**src/rtl/cfg_shadow_pkg.sv**
```systemverilog
// cfg_shadow_pkg: shared types for the cfg shadow BRAM arbiter.
// FSM states, pending cfg request bundle and byte-merge helper.
package cfg_shadow_pkg;

  typedef enum logic [2:0] {
    IDLE,
    CFG_RD,
    CFG_RMW_RD,
    CFG_RMW_WR,
    HOST_RD,
    RSP
  } state_t;

  localparam int REG_W  = 10;
  localparam int FUNC_W = 4;

  localparam logic [3:0] FULL_BE = 4'hF;

  typedef struct packed {
    logic              is_write;
    logic [REG_W-1:0]  addr;
    logic [FUNC_W-1:0] func;
    logic [31:0]       wdata;
    logic [3:0]        be;
  } cfg_req_t;

  function automatic logic [31:0] be_merge(
    input logic [31:0] old_w,
    input logic [31:0] new_w,
    input logic [3:0]  be
  );
    logic [31:0] r;
    r = old_w;
    for (int i = 0; i < 4; i++) begin
      if (be[i]) r[i*8 +: 8] = new_w[i*8 +: 8];
    end
    return r;
  endfunction

endpackage

```
**src/rtl/cfg_shadow_starve_ctr.sv**
```systemverilog
// cfg_shadow_starve_ctr: counts host wait cycles, saturating at LIMIT.
// force_o requests host priority once the limit is reached.
module cfg_shadow_starve_ctr #(
  parameter int LIMIT = 4
) (
  input  logic clk,
  input  logic reset,
  input  logic wait_i,
  input  logic grant_i,
  output logic force_o
);

  localparam int CW = (LIMIT < 1) ? 1 : $clog2(LIMIT + 1);
  localparam logic [CW-1:0] LIM = CW'(LIMIT);

  logic [CW-1:0] cnt_q, cnt_d;

  // next count: clear on grant, else step while waiting
  always_comb begin
    cnt_d = cnt_q;
    if (grant_i) begin
      cnt_d = '0;
    end else if (wait_i && (cnt_q != LIM)) begin
      cnt_d = cnt_q + CW'(1);
    end
  end

  // counter register
  always_ff @(posedge clk) begin
    if (reset) cnt_q <= '0;
    else       cnt_q <= cnt_d;
  end

  assign force_o = (cnt_q == LIM);

endmodule

```
**src/rtl/cfg_shadow_port_arbiter.sv**
```systemverilog
// cfg_shadow_port_arbiter: shares the shadow cfg BRAM between cfg_ext and host CSR.
// Define CFG_SHADOW_STATS_EN to add saturating activity counters.
module cfg_shadow_port_arbiter
  import cfg_shadow_pkg::*;
#(
  parameter int ADDR_W            = 10,
  parameter int FUNC_NUM          = 0,
  parameter int HOST_STARVE_LIMIT = 4
) (
  input  logic              clk,
  input  logic              reset,
  input  logic              cfg_ext_read_received,
  input  logic              cfg_ext_write_received,
  input  logic [9:0]        cfg_ext_register_number,
  input  logic [3:0]        cfg_ext_function_number,
  input  logic [31:0]       cfg_ext_write_data,
  input  logic [3:0]        cfg_ext_write_byte_enable,
  output logic [31:0]       cfg_ext_read_data,
  output logic              cfg_ext_read_data_valid,
  input  logic              host_req_valid,
  output logic              host_req_ready,
  input  logic              host_req_write,
  input  logic [11:0]       host_req_addr,
  input  logic [31:0]       host_req_wdata,
  output logic              host_rsp_valid,
  output logic [31:0]       host_rsp_rdata,
  output logic              bram_en,
  output logic              bram_we,
  output logic [ADDR_W-1:0] bram_addr,
  output logic [31:0]       bram_wdata,
  input  logic [31:0]       bram_rdata,
  output logic              cfg_overrun
`ifdef CFG_SHADOW_STATS_EN
  ,
  output logic [15:0]       stat_cfg_rd,
  output logic [15:0]       stat_cfg_wr,
  output logic [15:0]       stat_host_stall
`endif
);

  state_t            state_q, state_d;
  cfg_req_t          pend_q, pend_d;
  cfg_req_t          cur_q, cur_d;
  logic              pend_vld_q, pend_vld_d;
  logic              rsp_host_q, rsp_host_d;
  logic              rd_zero_q, rd_zero_d;
  logic              ovr_q, ovr_d;
  logic              cfg_vld_q, cfg_vld_d;
  logic [31:0]       cfg_data_q, cfg_data_d;
  logic              hrsp_vld_q, hrsp_vld_d;
  logic [31:0]       hrsp_data_q, hrsp_data_d;
  logic              en_q, en_d;
  logic              we_q, we_d;
  logic [ADDR_W-1:0] addr_q, addr_d;
  logic [31:0]       wdata_q, wdata_d;

  logic              starve_force;
  logic              host_sel;
  logic              host_hs;
  logic              host_wait;
  logic              take;
  logic              func_ok;
  logic              pend_full;
  logic              pend_nz;
  logic              cfg_pulse;
  logic [ADDR_W-1:0] host_word;
  logic [ADDR_W-1:0] pend_word;
  logic [ADDR_W-1:0] cur_word;

  assign host_word = ADDR_W'(host_req_addr[11:2]);
  assign pend_word = ADDR_W'(pend_q.addr);
  assign cur_word  = ADDR_W'(cur_q.addr);

  assign func_ok   = (pend_q.func == FUNC_W'(FUNC_NUM));
  assign pend_full = (pend_q.be == FULL_BE);
  assign pend_nz   = |pend_q.be;
  assign cfg_pulse = cfg_ext_read_received | cfg_ext_write_received;

  // host wins IDLE only with no cfg pending or once starved
  assign host_sel  = host_req_valid & (~pend_vld_q | starve_force);
  assign host_req_ready = (state_q == IDLE) & host_sel;
  assign host_hs   = host_req_valid & host_req_ready;
  assign host_wait = host_req_valid & ~host_req_ready;
  assign take      = (state_q == IDLE) & pend_vld_q & ~host_sel;

  cfg_shadow_starve_ctr #(
    .LIMIT   (HOST_STARVE_LIMIT)
  ) u_starve (
    .clk     (clk),
    .reset   (reset),
    .wait_i  (host_wait),
    .grant_i (host_hs),
    .force_o (starve_force)
  );

  // pending slot: latest pulse wins, write beats simultaneous read
  always_comb begin
    pend_d     = pend_q;
    pend_vld_d = pend_vld_q;
    ovr_d      = ovr_q;
    if (take) pend_vld_d = 1'b0;
    if (cfg_pulse) begin
      pend_vld_d      = 1'b1;
      pend_d.is_write = cfg_ext_write_received;
      pend_d.addr     = cfg_ext_register_number;
      pend_d.func     = cfg_ext_function_number;
      pend_d.wdata    = cfg_ext_write_data;
      pend_d.be       = cfg_ext_write_byte_enable;
      if (pend_vld_q && !take) ovr_d = 1'b1;
    end
  end

  // FSM next state and registered BRAM / response outputs
  always_comb begin
    state_d     = state_q;
    cur_d       = cur_q;
    rsp_host_d  = rsp_host_q;
    rd_zero_d   = rd_zero_q;
    cfg_vld_d   = 1'b0;
    cfg_data_d  = cfg_data_q;
    hrsp_vld_d  = 1'b0;
    hrsp_data_d = hrsp_data_q;
    en_d        = 1'b0;
    we_d        = 1'b0;
    addr_d      = addr_q;
    wdata_d     = wdata_q;
    unique case (state_q)
      IDLE: begin
        if (host_hs) begin
          en_d   = 1'b1;
          addr_d = host_word;
          if (host_req_write) begin
            we_d    = 1'b1;
            wdata_d = host_req_wdata;
          end else begin
            rsp_host_d = 1'b1;
            state_d    = HOST_RD;
          end
        end else if (take) begin
          cur_d = pend_q;
          if (!pend_q.is_write) begin
            rsp_host_d = 1'b0;
            rd_zero_d  = ~func_ok;
            state_d    = CFG_RD;
            if (func_ok) begin
              en_d   = 1'b1;
              addr_d = pend_word;
            end
          end else if (func_ok && pend_full) begin
            en_d    = 1'b1;
            we_d    = 1'b1;
            addr_d  = pend_word;
            wdata_d = pend_q.wdata;
          end else if (func_ok && pend_nz) begin
            en_d    = 1'b1;
            addr_d  = pend_word;
            state_d = CFG_RMW_RD;
          end
        end
      end
      CFG_RD:     state_d = RSP;
      HOST_RD:    state_d = RSP;
      CFG_RMW_RD: state_d = CFG_RMW_WR;
      CFG_RMW_WR: begin
        en_d    = 1'b1;
        we_d    = 1'b1;
        addr_d  = cur_word;
        wdata_d = be_merge(bram_rdata, cur_q.wdata, cur_q.be);
        state_d = IDLE;
      end
      RSP: begin
        if (rsp_host_q) begin
          hrsp_vld_d  = 1'b1;
          hrsp_data_d = bram_rdata;
        end else begin
          cfg_vld_d  = 1'b1;
          cfg_data_d = rd_zero_q ? 32'h0 : bram_rdata;
        end
        state_d = IDLE;
      end
      default: state_d = IDLE;
    endcase
  end

  // state and output registers; reset aborts any in-flight op
  always_ff @(posedge clk) begin
    if (reset) begin
      state_q     <= IDLE;
      pend_q      <= '0;
      pend_vld_q  <= 1'b0;
      cur_q       <= '0;
      rsp_host_q  <= 1'b0;
      rd_zero_q   <= 1'b0;
      ovr_q       <= 1'b0;
      cfg_vld_q   <= 1'b0;
      cfg_data_q  <= '0;
      hrsp_vld_q  <= 1'b0;
      hrsp_data_q <= '0;
      en_q        <= 1'b0;
      we_q        <= 1'b0;
      addr_q      <= '0;
      wdata_q     <= '0;
    end else begin
      state_q     <= state_d;
      pend_q      <= pend_d;
      pend_vld_q  <= pend_vld_d;
      cur_q       <= cur_d;
      rsp_host_q  <= rsp_host_d;
      rd_zero_q   <= rd_zero_d;
      ovr_q       <= ovr_d;
      cfg_vld_q   <= cfg_vld_d;
      cfg_data_q  <= cfg_data_d;
      hrsp_vld_q  <= hrsp_vld_d;
      hrsp_data_q <= hrsp_data_d;
      en_q        <= en_d;
      we_q        <= we_d;
      addr_q      <= addr_d;
      wdata_q     <= wdata_d;
    end
  end

  assign cfg_ext_read_data       = cfg_data_q;
  assign cfg_ext_read_data_valid = cfg_vld_q;
  assign host_rsp_valid          = hrsp_vld_q;
  assign host_rsp_rdata          = hrsp_data_q;
  assign bram_en                 = en_q;
  assign bram_we                 = we_q;
  assign bram_addr               = addr_q;
  assign bram_wdata              = wdata_q;
  assign cfg_overrun             = ovr_q;

  logic unused_bits;
  assign unused_bits = ^{host_req_addr[1:0], cur_q.is_write, cur_q.func};

`ifdef CFG_SHADOW_STATS_EN
  logic [15:0] st_rd_q, st_rd_d;
  logic [15:0] st_wr_q, st_wr_d;
  logic [15:0] st_stall_q, st_stall_d;
  logic        rd_done;
  logic        wr_done;

  // saturating counts of finished cfg ops and host wait cycles
  always_comb begin
    rd_done = (state_q == RSP) & ~rsp_host_q;
    wr_done = (state_q == CFG_RMW_WR) |
              (take & pend_q.is_write & pend_nz &
               (pend_full | ~func_ok));
    st_rd_d    = st_rd_q;
    st_wr_d    = st_wr_q;
    st_stall_d = st_stall_q;
    if (rd_done && st_rd_q != 16'hFFFF)      st_rd_d    = st_rd_q + 16'd1;
    if (wr_done && st_wr_q != 16'hFFFF)      st_wr_d    = st_wr_q + 16'd1;
    if (host_wait && st_stall_q != 16'hFFFF) st_stall_d = st_stall_q + 16'd1;
  end

  // statistics registers
  always_ff @(posedge clk) begin
    if (reset) begin
      st_rd_q    <= '0;
      st_wr_q    <= '0;
      st_stall_q <= '0;
    end else begin
      st_rd_q    <= st_rd_d;
      st_wr_q    <= st_wr_d;
      st_stall_q <= st_stall_d;
    end
  end

  assign stat_cfg_rd     = st_rd_q;
  assign stat_cfg_wr     = st_wr_q;
  assign stat_host_stall = st_stall_q;
`endif

endmodule

```
**config.mk**
```make
export PLATFORM = ihp-sg13g2
export DESIGN_NAME = cfg_shadow_port_arbiter
export DESIGN_NICKNAME = d
export VERILOG_FILES = /design/src/rtl/cfg_shadow_pkg.sv /design/src/rtl/cfg_shadow_starve_ctr.sv /design/src/rtl/cfg_shadow_port_arbiter.sv
export SDC_FILE = /design/constraint.sdc
export NUM_CORES = 1
export LEC_CHECK = 0
export BUFFER_PORTS_ARGS = -buffer_cell sg13g2_buf_4
export CAP_MARGIN = 10
export CORE_ASPECT_RATIO = 0.6
export CORE_MARGIN = 22
export CORE_UTILIZATION = 50
export DETAILED_ROUTE_END_ITERATION = 12
export MAX_ROUTING_LAYER = Metal4
export PLACE_DENSITY = 0.76
export SLEW_MARGIN = 40
export SYNTH_ARGS = -nofsm -noshare
export SYNTH_HDL_FRONTEND = slang
export SYNTH_SLANG_ARGS = --single-unit
```
**constraint.sdc**
```tcl
create_clock -name clk -period 1.4 [get_ports clk]
set_input_delay 0.28 -clock clk [delete_from_list [all_inputs] [get_ports clk]]
set_output_delay 0.28 -clock clk [all_outputs]
set_load 0.005 [all_outputs]
```
==> results of run 1 <==
[state kept, by name, indices dropped and copies added, names as in the netlist, 3 cells and up]
register / cells
bram_addr: 10
bram_wdata: 32
cfg_ext_read_data: 32
cur_q: 36
cur_word: 10
host_rsp_rdata: 32
pend_q: 41
pend_word: 10
state_q: 3
u_starve.cnt_q: 3
[per-layer routing]
metal   vias up  wire, um  track usage [%]
Metal3      132     21000             17.0
Metal2     4106     23600             24.0
Metal5        -         0                -
Metal4        0       654           0.0298
Metal1     4965         -                -
[path summary, 6_finish.rpt]
check                                       startpoint            end  cells past startpoint  slack [ps]
worst min-delay path            cfg_ext_write_data[28]     pend_q[32]                      3         160
worst min register to register            bram_addr[4]   bram_addr[4]                      2         280
worst max-delay path                 u_starve.cnt_q[0]  bram_wdata[2]                     10          30
worst max register to register       u_starve.cnt_q[0]  bram_wdata[2]                     10          30
[cell usage after synthesis]
| cell type | instances |
|---|---|
| nor2b_2 | 2 |
| a21o_2 | 1 |
| or2_1 | 3 |
| xor2_1 | 2 |
| nor2b_1 | 3 |
| nor3_2 | 1 |
| a21o_1 | 32 |
| nor3_1 | 6 |
| nor4_2 | 1 |
| tiehi | 1 |
| a22oi_1 | 31 |
| buf_4 | 7 |
| inv_4 | 1 |
| o21ai_1 | 95 |
| nand4_1 | 1 |
| a221oi_1 | 1 |
| buf_1 | 73 |
| buf_2 | 9 |
| and2_1 | 6 |
| nand2b_1 | 77 |
| nand3b_1 | 2 |
| nor2_1 | 10 |
| mux2_1 | 10 |
| inv_1 | 35 |
| nor4_1 | 3 |
| a21oi_1 | 202 |
| dfrbpq_1 | 217 |
| buf_16 | 3 |
| nand3_1 | 34 |
| or3_1 | 2 |
| nand2_2 | 1 |
| nand2_1 | 273 |
| buf_8 | 10 |
[layout make-up]
cell class	instances	area (um2)
clock buffer	34	1430
clock inverter	1	5.44
fill	1736	10900
inverter	36	201
multi-input combinational	799	7080
sequential	217	10600
tie	217	1570
timing repair buffer	418	5270
[critical path, stage by stage (launching register included)]
cell	delay, ps
dfrbpq_2	200
nor2b_2	60
buf_1	110
a21oi_2	90
and2_1	100
a221oi_1	190
buf_2	150
buf_8	100
buf_1	80
nand3_1	100
o21ai_1	60
[per-stage QoR]
step	total power, mW	worst slack, ps
finish	15.6	26.6
global route	16.1	-44.4
CTS	15.6	9.48
detailed placement	10.6	-91.3
global placement	10.5	-66.5
floorplan	9.83	63.4
[timing repair]
| item | in CTS | in global routing |
|---|---|---|
| pin swaps | 1 | 4 |
| hold endpoints to repair | 0 | 0 |
| gates resized for setup | 4 | 14 |
| endpoints found under the setup margin | 1 | 38 |
| setup buffers | 5 | 5 |
[power by group through the flow]
stage          clock network, mW  logic (mW)  registers [mW]
2_1_floorplan                  0       0.917            8.92
3_3_place_gp                   0        1.57            8.96
3_5_place_dp                   0        1.60            8.97
4_1_cts                     5.07        1.63            8.90
5_1_grt                     5.30        1.84            8.93
6_report                    5.03        1.68            8.91
[cells by family after synthesis]
kind of cell,Yosys count,share of synthesized area (%)
simple gates,425,17.9
compound gates,362,18.2
flops,217,56.0
buf+inv,138,6.77
mux,10,0.955
xor+xnor,2,0.153
other cells,1,0.0382
==> results.txt, run 1 <==
status - finished, final reports clean
nets@finish - 1854
most common cell after layout, fill and taps aside - nand2_1
internal cell power - 12.9 mW
clock-pin slew on the worst setup and hold paths - 30 ps
Overall Global Routing Usage - 13.9%
non-filler cells, final - 1722
Rows - 39
hold crit path type - in2reg
1st-iter DRT viols - 402
PwrDens - 596 mW/mm2
Root Driver - buf_8
# setup viols final - 0
Top Ports - 244
CTS Hold Bufs - 0
CP endpoint kind - register
Max Slew Vio Count - 0
first-pass GRT wire length - 69000 um
clk sinks - 217
max-fanout violation count - 0
Post-DP Area - 0.0246 mm2
die width - 296 um
ANT nets after route - 0
clock power share - 32.2%
clock skew - 12.9 ps
share of cells above drive strength 1 - 20.3%
worst endpoint required time - 1560 ps
TAP cells - 0
Switching Share - 17.7%
Worst-Skew Late Latency - 300 ps
number of synthesized register bits - 217
final wirelength - 45200 um
peak supply drop - 0.00958 V
fin util - 70.7%
clock buffer depth - 3
area share of the largest cell type after synthesis - 56.0%
TNS Setup - 0 ps
minimum clock period - 1370 ps
Initial Utilization - 51.2%
Mapped Area - 0.0190 mm2
Logic pwr share - 10.8%
Slew HR - 91.2%
synth top area cells - dfrbpq_1 (56%), nand2_1 (10%), a21oi_1 (9.6%)
NetSw - 2.77 mW
unrepaired setup endpoints after global routing - yes
drt wl/cell - 26.3 um
Area growth syn-to-layout - 38.0%
largest net degree at the start of global routing - 9
vias in the first global route - 9786
core area - 0.0371 mm2
vias post-DR - 9203
Final Hold Slack - 156 ps
Flop pwr share - 57.0%
antenna violations before repair - 0
Worst-Margin Slew - 220 ps
sequential area share after synthesis - 56.0%
GP Congestion - 0.729
n_diodes - 0
residual DRC count - 0
Synth area leader - dfrbpq_1
leakage power - 869 nW
Worst EP arrival - 1530 ps
placed cells - 1677
fin crit share - 98.1%
DR pass1 iterations - 4
Die ar. - 0.0576 mm2
Cell variety after synth - 33
Avg Cell Area, Syn - 16.4 um2
TritonCTS clock tree - done
H-Tree Depth - 2
Worst Setup Path Type - reg2reg
Die Ht - 195 um
commonest cells after routing, fill and taps aside - nand2_1 (273), buf_4 (251), tiehi (217), dfrbpq_1 (213), a21oi_1 (201)
port bufs - 241
Post-Synthesis Cells - 1155
Max FO, Critical Path - 7
fin area - 0.0262 mm2
DR vias/cell - 5.34
grt total ovfl - 0
CP Launch Type - register
total CTS buffers - 33
Syn. warnings - 1
FMAX - 728 MHz
max-cap violation count - 0
dpl hpwl - 36800 um
final hold viol count - 0
Power figures use the tool's default switching activity.
==> run 2, diff against run 1 <==
CORE_MARGIN = unset   (was 22)
==> run 2 against run 1 <==
Total power increased by 0.19%. Sequential share of layout area decreased by 0.28 points. Design area increased by 0.66%. Sequential power about the same. Largest power group unchanged. Via count increased by 0.83%. Worst setup slack improved by 0.59 ps. Clock-buffer cell count unchanged.
==> results.txt, run 2 (synthesis gave the netlist of run 1 again) <==
Overall Global Routing Usage - 15.0% (+1.0 points)
non-filler cells, final - 1717 (-0.29%)
clock power share - 32.1% (about the same)
Flop pwr share - 56.9% (about the same)
biggest regs - pend_q x41, cur_q x36
vias post-DR - 9279 (+0.83%)
Worst Setup Path Type - reg2reg
grt total ovfl - 0 (unchanged)
antenna violations before repair - 0 (unchanged)
hold crit path type - in2reg
CP Launch Type - register
largest net degree at the start of global routing - 9 (unchanged)
Switching Share - 17.7% (-0.041 points)
Die Ht - 186 um (-4.6%)
Root Driver - buf_8
Metal3 wire len - 20100 um (-3.9%)
GR peak layer - Metal2
NetSw - 2.77 mW (about the same)
status - finished, final reports clean
total CTS buffers - 33 (unchanged)
die width - 287 um (-3.0%)
Max FO, Critical Path - 8 (+1)
vias in the first global route - 9736 (-0.51%)
internal cell power - 12.9 mW (+0.24%)
TAP cells - 0 (unchanged)
Metal4 WL - 1140 um (+74%)
Post-DP Area - 0.0246 mm2 (+0.30%)
unrepaired setup endpoints after global routing - yes
DR vias/cell - 5.40 (+1.1%)
CTS Hold Bufs - 0 (unchanged)
1st-iter DRT viols - 349 (-13%)
GRT Metal4 Usage - 0.156% (+0.13 points)
most common cell after layout, fill and taps aside - nand2_1
Slew HR - 89.6% (-1.6 points)
leakage power - 858 nW (-1.3%)
Worst-Skew Late Latency - 300 ps (about the same)
FMAX - 728 MHz (about the same)
wire length on Metal2 - 23700 um (+0.41%)
max FFs per register - 41 (unchanged)
Logic pwr share - 11.0% (+0.2 points)
fin area - 0.0264 mm2 (+0.66%)
Worst EP arrival - 1540 ps (about the same)
# setup viols final - 0 (unchanged)
residual DRC count - 0 (unchanged)
PwrDens - 593 mW/mm2 (-0.47%)
Max Slew Vio Count - 0 (unchanged)
n_diodes - 0 (unchanged)
minimum clock period - 1370 ps (-0.593 ps)
dpl hpwl - 36100 um (-1.7%)
ANT nets after route - 0 (unchanged)
peak supply drop - 0.0120 V (+25%)
drt wl/cell - 26.2 um (-0.25%)
clock buffer depth - 3 (unchanged)
CP endpoint kind - register
max-cap violation count - 0 (unchanged)
TritonCTS clock tree - done
first-pass GRT wire length - 68000 um (-1.5%)
clock skew - 11.4 ps (-1.50 ps)
core area - 0.0370 mm2 (-0.19%)
Initial Utilization - 51.3% (+0.098 points)
Top Ports - 244 (unchanged)
share of cells above drive strength 1 - 20.9% (+0.64 points)
Most flops, register - pend_q
worst endpoint required time - 1560 ps (about the same)
port bufs - 241 (unchanged)
commonest cells after routing, fill and taps aside - nand2_1 (271), buf_4 (252), tiehi (217), dfrbpq_1 (215), a21oi_1 (201)
routing usage on Metal2 - 26.0% (+2.1 points)
DR pass1 iterations - 4 (unchanged)
Die ar. - 0.0533 mm2 (-7.5%)
Area growth syn-to-layout - 38.9%
max-fanout violation count - 0 (unchanged)
placed cells - 1667 (-0.60%)
H-Tree Depth - 2 (unchanged)
fin crit share - 98.1% (about the same)
final hold viol count - 0 (unchanged)
nets@finish - 1849 (-0.27%)
final wirelength - 45000 um (-0.54%)
clk sinks - 217 (unchanged)
Worst-Margin Slew - 260 ps (+40.2 ps)
GP Congestion - 0.668 (-8.3%)
clock-pin slew on the worst setup and hold paths - 30 ps (about the same)
Rows - 39 (unchanged)
grt Metal3 use - 17.9% (+0.92 points)
-- run 2: cell count changes in the layout (fill, tap and decap cells not counted), sizes merged --
cell / change
buf: -5
-- run 2: path summary, 6_finish.rpt --
check / from / to / slack, ps / depth (start not counted)
max reg2reg: u_starve.cnt_q[2] / bram_wdata[9] / 30 / 10
min: cfg_ext_write_received / pend_q[50] / 160 / 3
max: u_starve.cnt_q[2] / bram_wdata[9] / 30 / 10
min reg2reg: bram_addr[9] / bram_addr[9] / 290 / 2
-- run 2: final cells by class --
class	count	area (um2)
Clock buffer	34	1430
Clock inverter	1	5.44
Fill cell	1707	10600
Inverter	36	201
Multi-Input combinational cell	799	7100
Sequential cell	217	10600
Tie cell	217	1570
Timing Repair Buffer	413	5430
-- run 2: metal layers --
layer / part of all wire, % / vias to the layer above
Metal2: 53 / 4165
Metal1: - / 4944
Metal5: 0 / -
Metal3: 45 / 170
Metal4: 2.5 / 0
-- run 2: through the flow --
stage               worst slack (ps)  power, mW  TNS, ps  utilization [%]  hold slack (ps)
floorplan                       63.4       9.83        0                -              270
global placement               -32.7       10.6     -420             66.5              276
detailed placement              -216       10.6    -3110             66.6              280
CTS                             3.21       15.6        0             70.6              139
global route                   -67.6       16.1     -644             71.3              136
finish                          27.2       15.7        0             71.3              161
-- run 2: power groups by stage --
stage / combinational (mW) / clock (mW) / sequential, mW
2_1_floorplan: 0.917 / 0 / 8.92
3_3_place_gp: 1.59 / 0 / 8.96
3_5_place_dp: 1.62 / 0 / 8.97
4_1_cts: 1.65 / 5.07 / 8.90
5_1_grt: 1.89 / 5.26 / 8.93
6_report: 1.73 / 5.02 / 8.90
-- run 2: repair_timing --
item,4_1_cts,5_1_grt
setup buffers,1,14
pin swaps,2,12
endpoints found under the hold margin,0,0
gates resized for setup,3,20
setup endpoints to repair,9,57
-- run 2: critical path, cell delays in order, from the launching register on --
cell      delay [ps]
dfrbpq_2         190
nor2b_2          120
buf_2            100
a21oi_2           70
and2_1           100
a221oi_1         200
buf_2            150
buf_8            100
buf_16            80
nand3_1           90
o21ai_1           50
==> run 3, diff against run 2 <==
CORE_UTILIZATION = 54   (was 50)
PLACE_DENSITY = 0.78   (was 0.76)
clock period = 1.5 ns   (was 1.4 ns; I/O delays follow)
==> run 3 against run 2 <==
Hold slack improved by 13 ps. Die area is 6.3% lower. Global-route usage increased by 0.66 points. Clock power decreased by 6.6%. Routed wire length fell by 2.3%. Critical endpoint is now host_req_ready. Sequential share of layout area increased by 0.74 points. First-iteration DRC count up 15%. Critical path type is now reg2out. Critical path depth shrank 3. Combinational power fell by 13%. Clock skew fell by 6.3 ps. Final cell count fell by 0.99%. Clock-buffer cell count is the same.
==> results.txt, run 3 (synthesis gave the netlist of run 1 again) <==
status - finished, final reports clean
Logic pwr share - 10.4% (-0.6 points)
Rows - 38 (-2.6%)
Initial Utilization - 54.8% (+3.4 points)
Metal4 WL - 887 um (-22%)
Worst-Margin Slew - 260 ps (-0.131 ps)
residual DRC count - 0 (unchanged)
Die ar. - 0.0500 mm2 (-6.3%)
vias post-DR - 9191 (-0.95%)
DR vias/cell - 5.41 (about the same)
TAP cells - 0 (unchanged)
wire length on Metal2 - 23900 um (+0.83%)
clock power share - 32.3% (+0.2 points)
dpl hpwl - 35800 um (-0.77%)
final wirelength - 44000 um (-2.3%)
share of cells above drive strength 1 - 20.1% (-0.79 points)
Max FO, Critical Path - 8 (unchanged)
Worst Setup Path Type - reg2out
Root Driver - buf_8
peak supply drop - 0.0324 V (+170%)
Tot Pwr - 14.5 mW (-7.4%)
worst path cell trace - nor2b_2, a21o_2, nand2_2, inv_4, buf_8, buf_16, buf_4
r2r setup slk - 150 ps (+120 ps)
PwrDens - 560 mW/mm2 (-5.7%)
ANT nets after route - 0 (unchanged)
Flop pwr share - 57.3% (+0.4 points)
worst r2r dst - bram_wdata[13]
H-Tree Depth - 2 (unchanged)
max-cap violation count - 0 (unchanged)
hold path endpoint - pend_q[50]
nets@finish - 1832 (-0.92%)
port bufs - 241 (unchanged)
die width - 277 um (-3.3%)
leakage power - 736 nW (-14%)
minimum clock period - 1420 ps
Die Ht - 180 um (-3.1%)
FMAX - 706 MHz
total CTS buffers - 33 (unchanged)
max FFs per register - 41 (unchanged)
Slew HR - 89.6% (about the same)
TritonCTS clock tree - done
Max Slew Vio Count - 0 (unchanged)
drt wl/cell - 25.9 um (-1.3%)
Worst EP arrival - 1120 ps (-420 ps)
commonest cells after routing, fill and taps aside - nand2_1 (273), buf_4 (248), tiehi (217), dfrbpq_1 (215), a21oi_1 (201)
fin util - 74.7% (+3.4 points)
clock-pin slew on the worst setup and hold paths - 30 ps (about the same)
CP bufs+invs - 4 (unchanged)
largest net degree at the start of global routing - 9 (unchanged)
Hold Path Origin - cfg_ext_write_received
TNS Setup - 0 ps (unchanged)
clk sinks - 217 (unchanged)
worst endpoint required time - 1200 ps (-360 ps)
clock buffer depth - 3 (unchanged)
1st-iter DRT viols - 403 (+15%)
grt total ovfl - 0 (unchanged)
Most flops, register - pend_q
antenna violations before repair - 0 (unchanged)
Worst-Skew Late Latency - 300 ps (about the same)
GP Congestion - 0.648 (-3.0%)
DR pass1 iterations - 5 (+1)
core area - 0.0347 mm2 (-6.3%)
Area growth syn-to-layout - 36.4%
Final Hold Slack - 174 ps (+13.1 ps)
CP endpoint kind - primary output
biggest regs - pend_q x41, cur_q x36
NetSw - 2.56 mW (-7.5%)
Overall Global Routing Usage - 15.6% (+0.66 points)
Post-DP Area - 0.0244 mm2 (-0.94%)
Switching Share - 17.6% (-0.035 points)
fin area - 0.0259 mm2 (-1.8%)
max-fanout violation count - 0 (unchanged)
internal cell power - 11.9 mW (-7.3%)
final hold viol count - 0 (unchanged)
most common cell after layout, fill and taps aside - nand2_1
n_diodes - 0 (unchanged)
# setup viols final - 0 (unchanged)
worst r2r src - u_starve.cnt_q[2]
worst hold path cell count - 3 (unchanged)
clock skew - 5.17 ps (-6.26 ps)
hold crit path type - in2reg
Metal3 wire len - 19200 um (-4.8%)
first-pass GRT wire length - 67600 um (-0.59%)
Reg2Reg Depth - 10 (unchanged)
Largest stage delay, worst path - 190 ps (about the same)
Crit-path slowest cell - dfrbpq_2
CTS Hold Bufs - 0 (unchanged)
Top Ports - 244 (unchanged)
Top delay family on crit path - buffers and inverters
vias in the first global route - 9753 (+0.17%)
fin crit share - 94.5%
CP Launch Type - register
unrepaired setup endpoints after global routing - no
## run 3: cell types whose count changed in the layout (fill, tap and decap cells not counted), moves of 2 or more
cell / change
buf_16: -4
nand2_2: -2
buf_8: -10
nand2_1: +2
buf_1: -3
buf_4: -4
buf_2: +4
## run 3: routing by layer
metal / GRT usage, % / part of all wire [%] / up-vias
Metal2: 28.1 / 54 / 4134
Metal4: 0 / 2.0 / 0
Metal5: - / 0 / -
Metal3: 18.2 / 44 / 148
Metal1: - / - / 4909
## run 3: layout make-up
| cell class | instances | area [um2] |
|---|---|---|
| fill | 1545 | 8770 |
| clock inverter | 1 | 5.44 |
| clock buffer | 34 | 1430 |
| inverter | 36 | 201 |
| multi-input combinational | 799 | 7090 |
| sequential | 217 | 10600 |
| tie | 217 | 1570 |
| timing repair buffer | 396 | 4970 |
## run 3: stage by stage
step | setup WS, ps | cells
finish | 82.7 | 1700
global route | 3.51 | 1700
CTS | 22.7 | 1700
detailed placement | -8.70 | 1664
global placement | 15.2 | 1664
floorplan | 143 | 1371
## run 3: worst max-delay path by stage
stage / to / depth (start not counted) / startpoint
floorplan: bram_wdata[10] / 11 / host_req_valid
global placement: bram_wdata[15] / 11 / host_req_valid
detailed placement: bram_wdata[13] / 11 / host_req_valid
CTS: host_req_ready / 7 / u_starve.cnt_q[2]
global route: host_req_ready / 7 / u_starve.cnt_q[2]
finish: host_req_ready / 7 / u_starve.cnt_q[2]
## run 3: worst reg2reg max path: cells and delay by family, from the launching register on
family | cells | stage delay [ps]
buf+inv | 4 | 470
simple gates | 3 | 290
compound gates | 3 | 260
flops | 1 | 190
## run 3: power by group through the flow
stage	clock [mW]	combinational, mW	sequential [mW]
6_report	4.69	1.51	8.31
3_5_place_dp	0	1.47	8.37
4_1_cts	4.72	1.48	8.31
3_3_place_gp	0	1.44	8.36
5_1_grt	4.93	1.65	8.33
2_1_floorplan	0	0.856	8.32
## run 3: repair_timing
| item | CTS | global route |
|---|---|---|
| gates resized for setup | 1 | 8 |
| pin swaps | 0 | 2 |
| setup buffers | 1 | 0 |
| setup endpoints to repair | 1 | 38 |
| cloned | 0 | 0 |
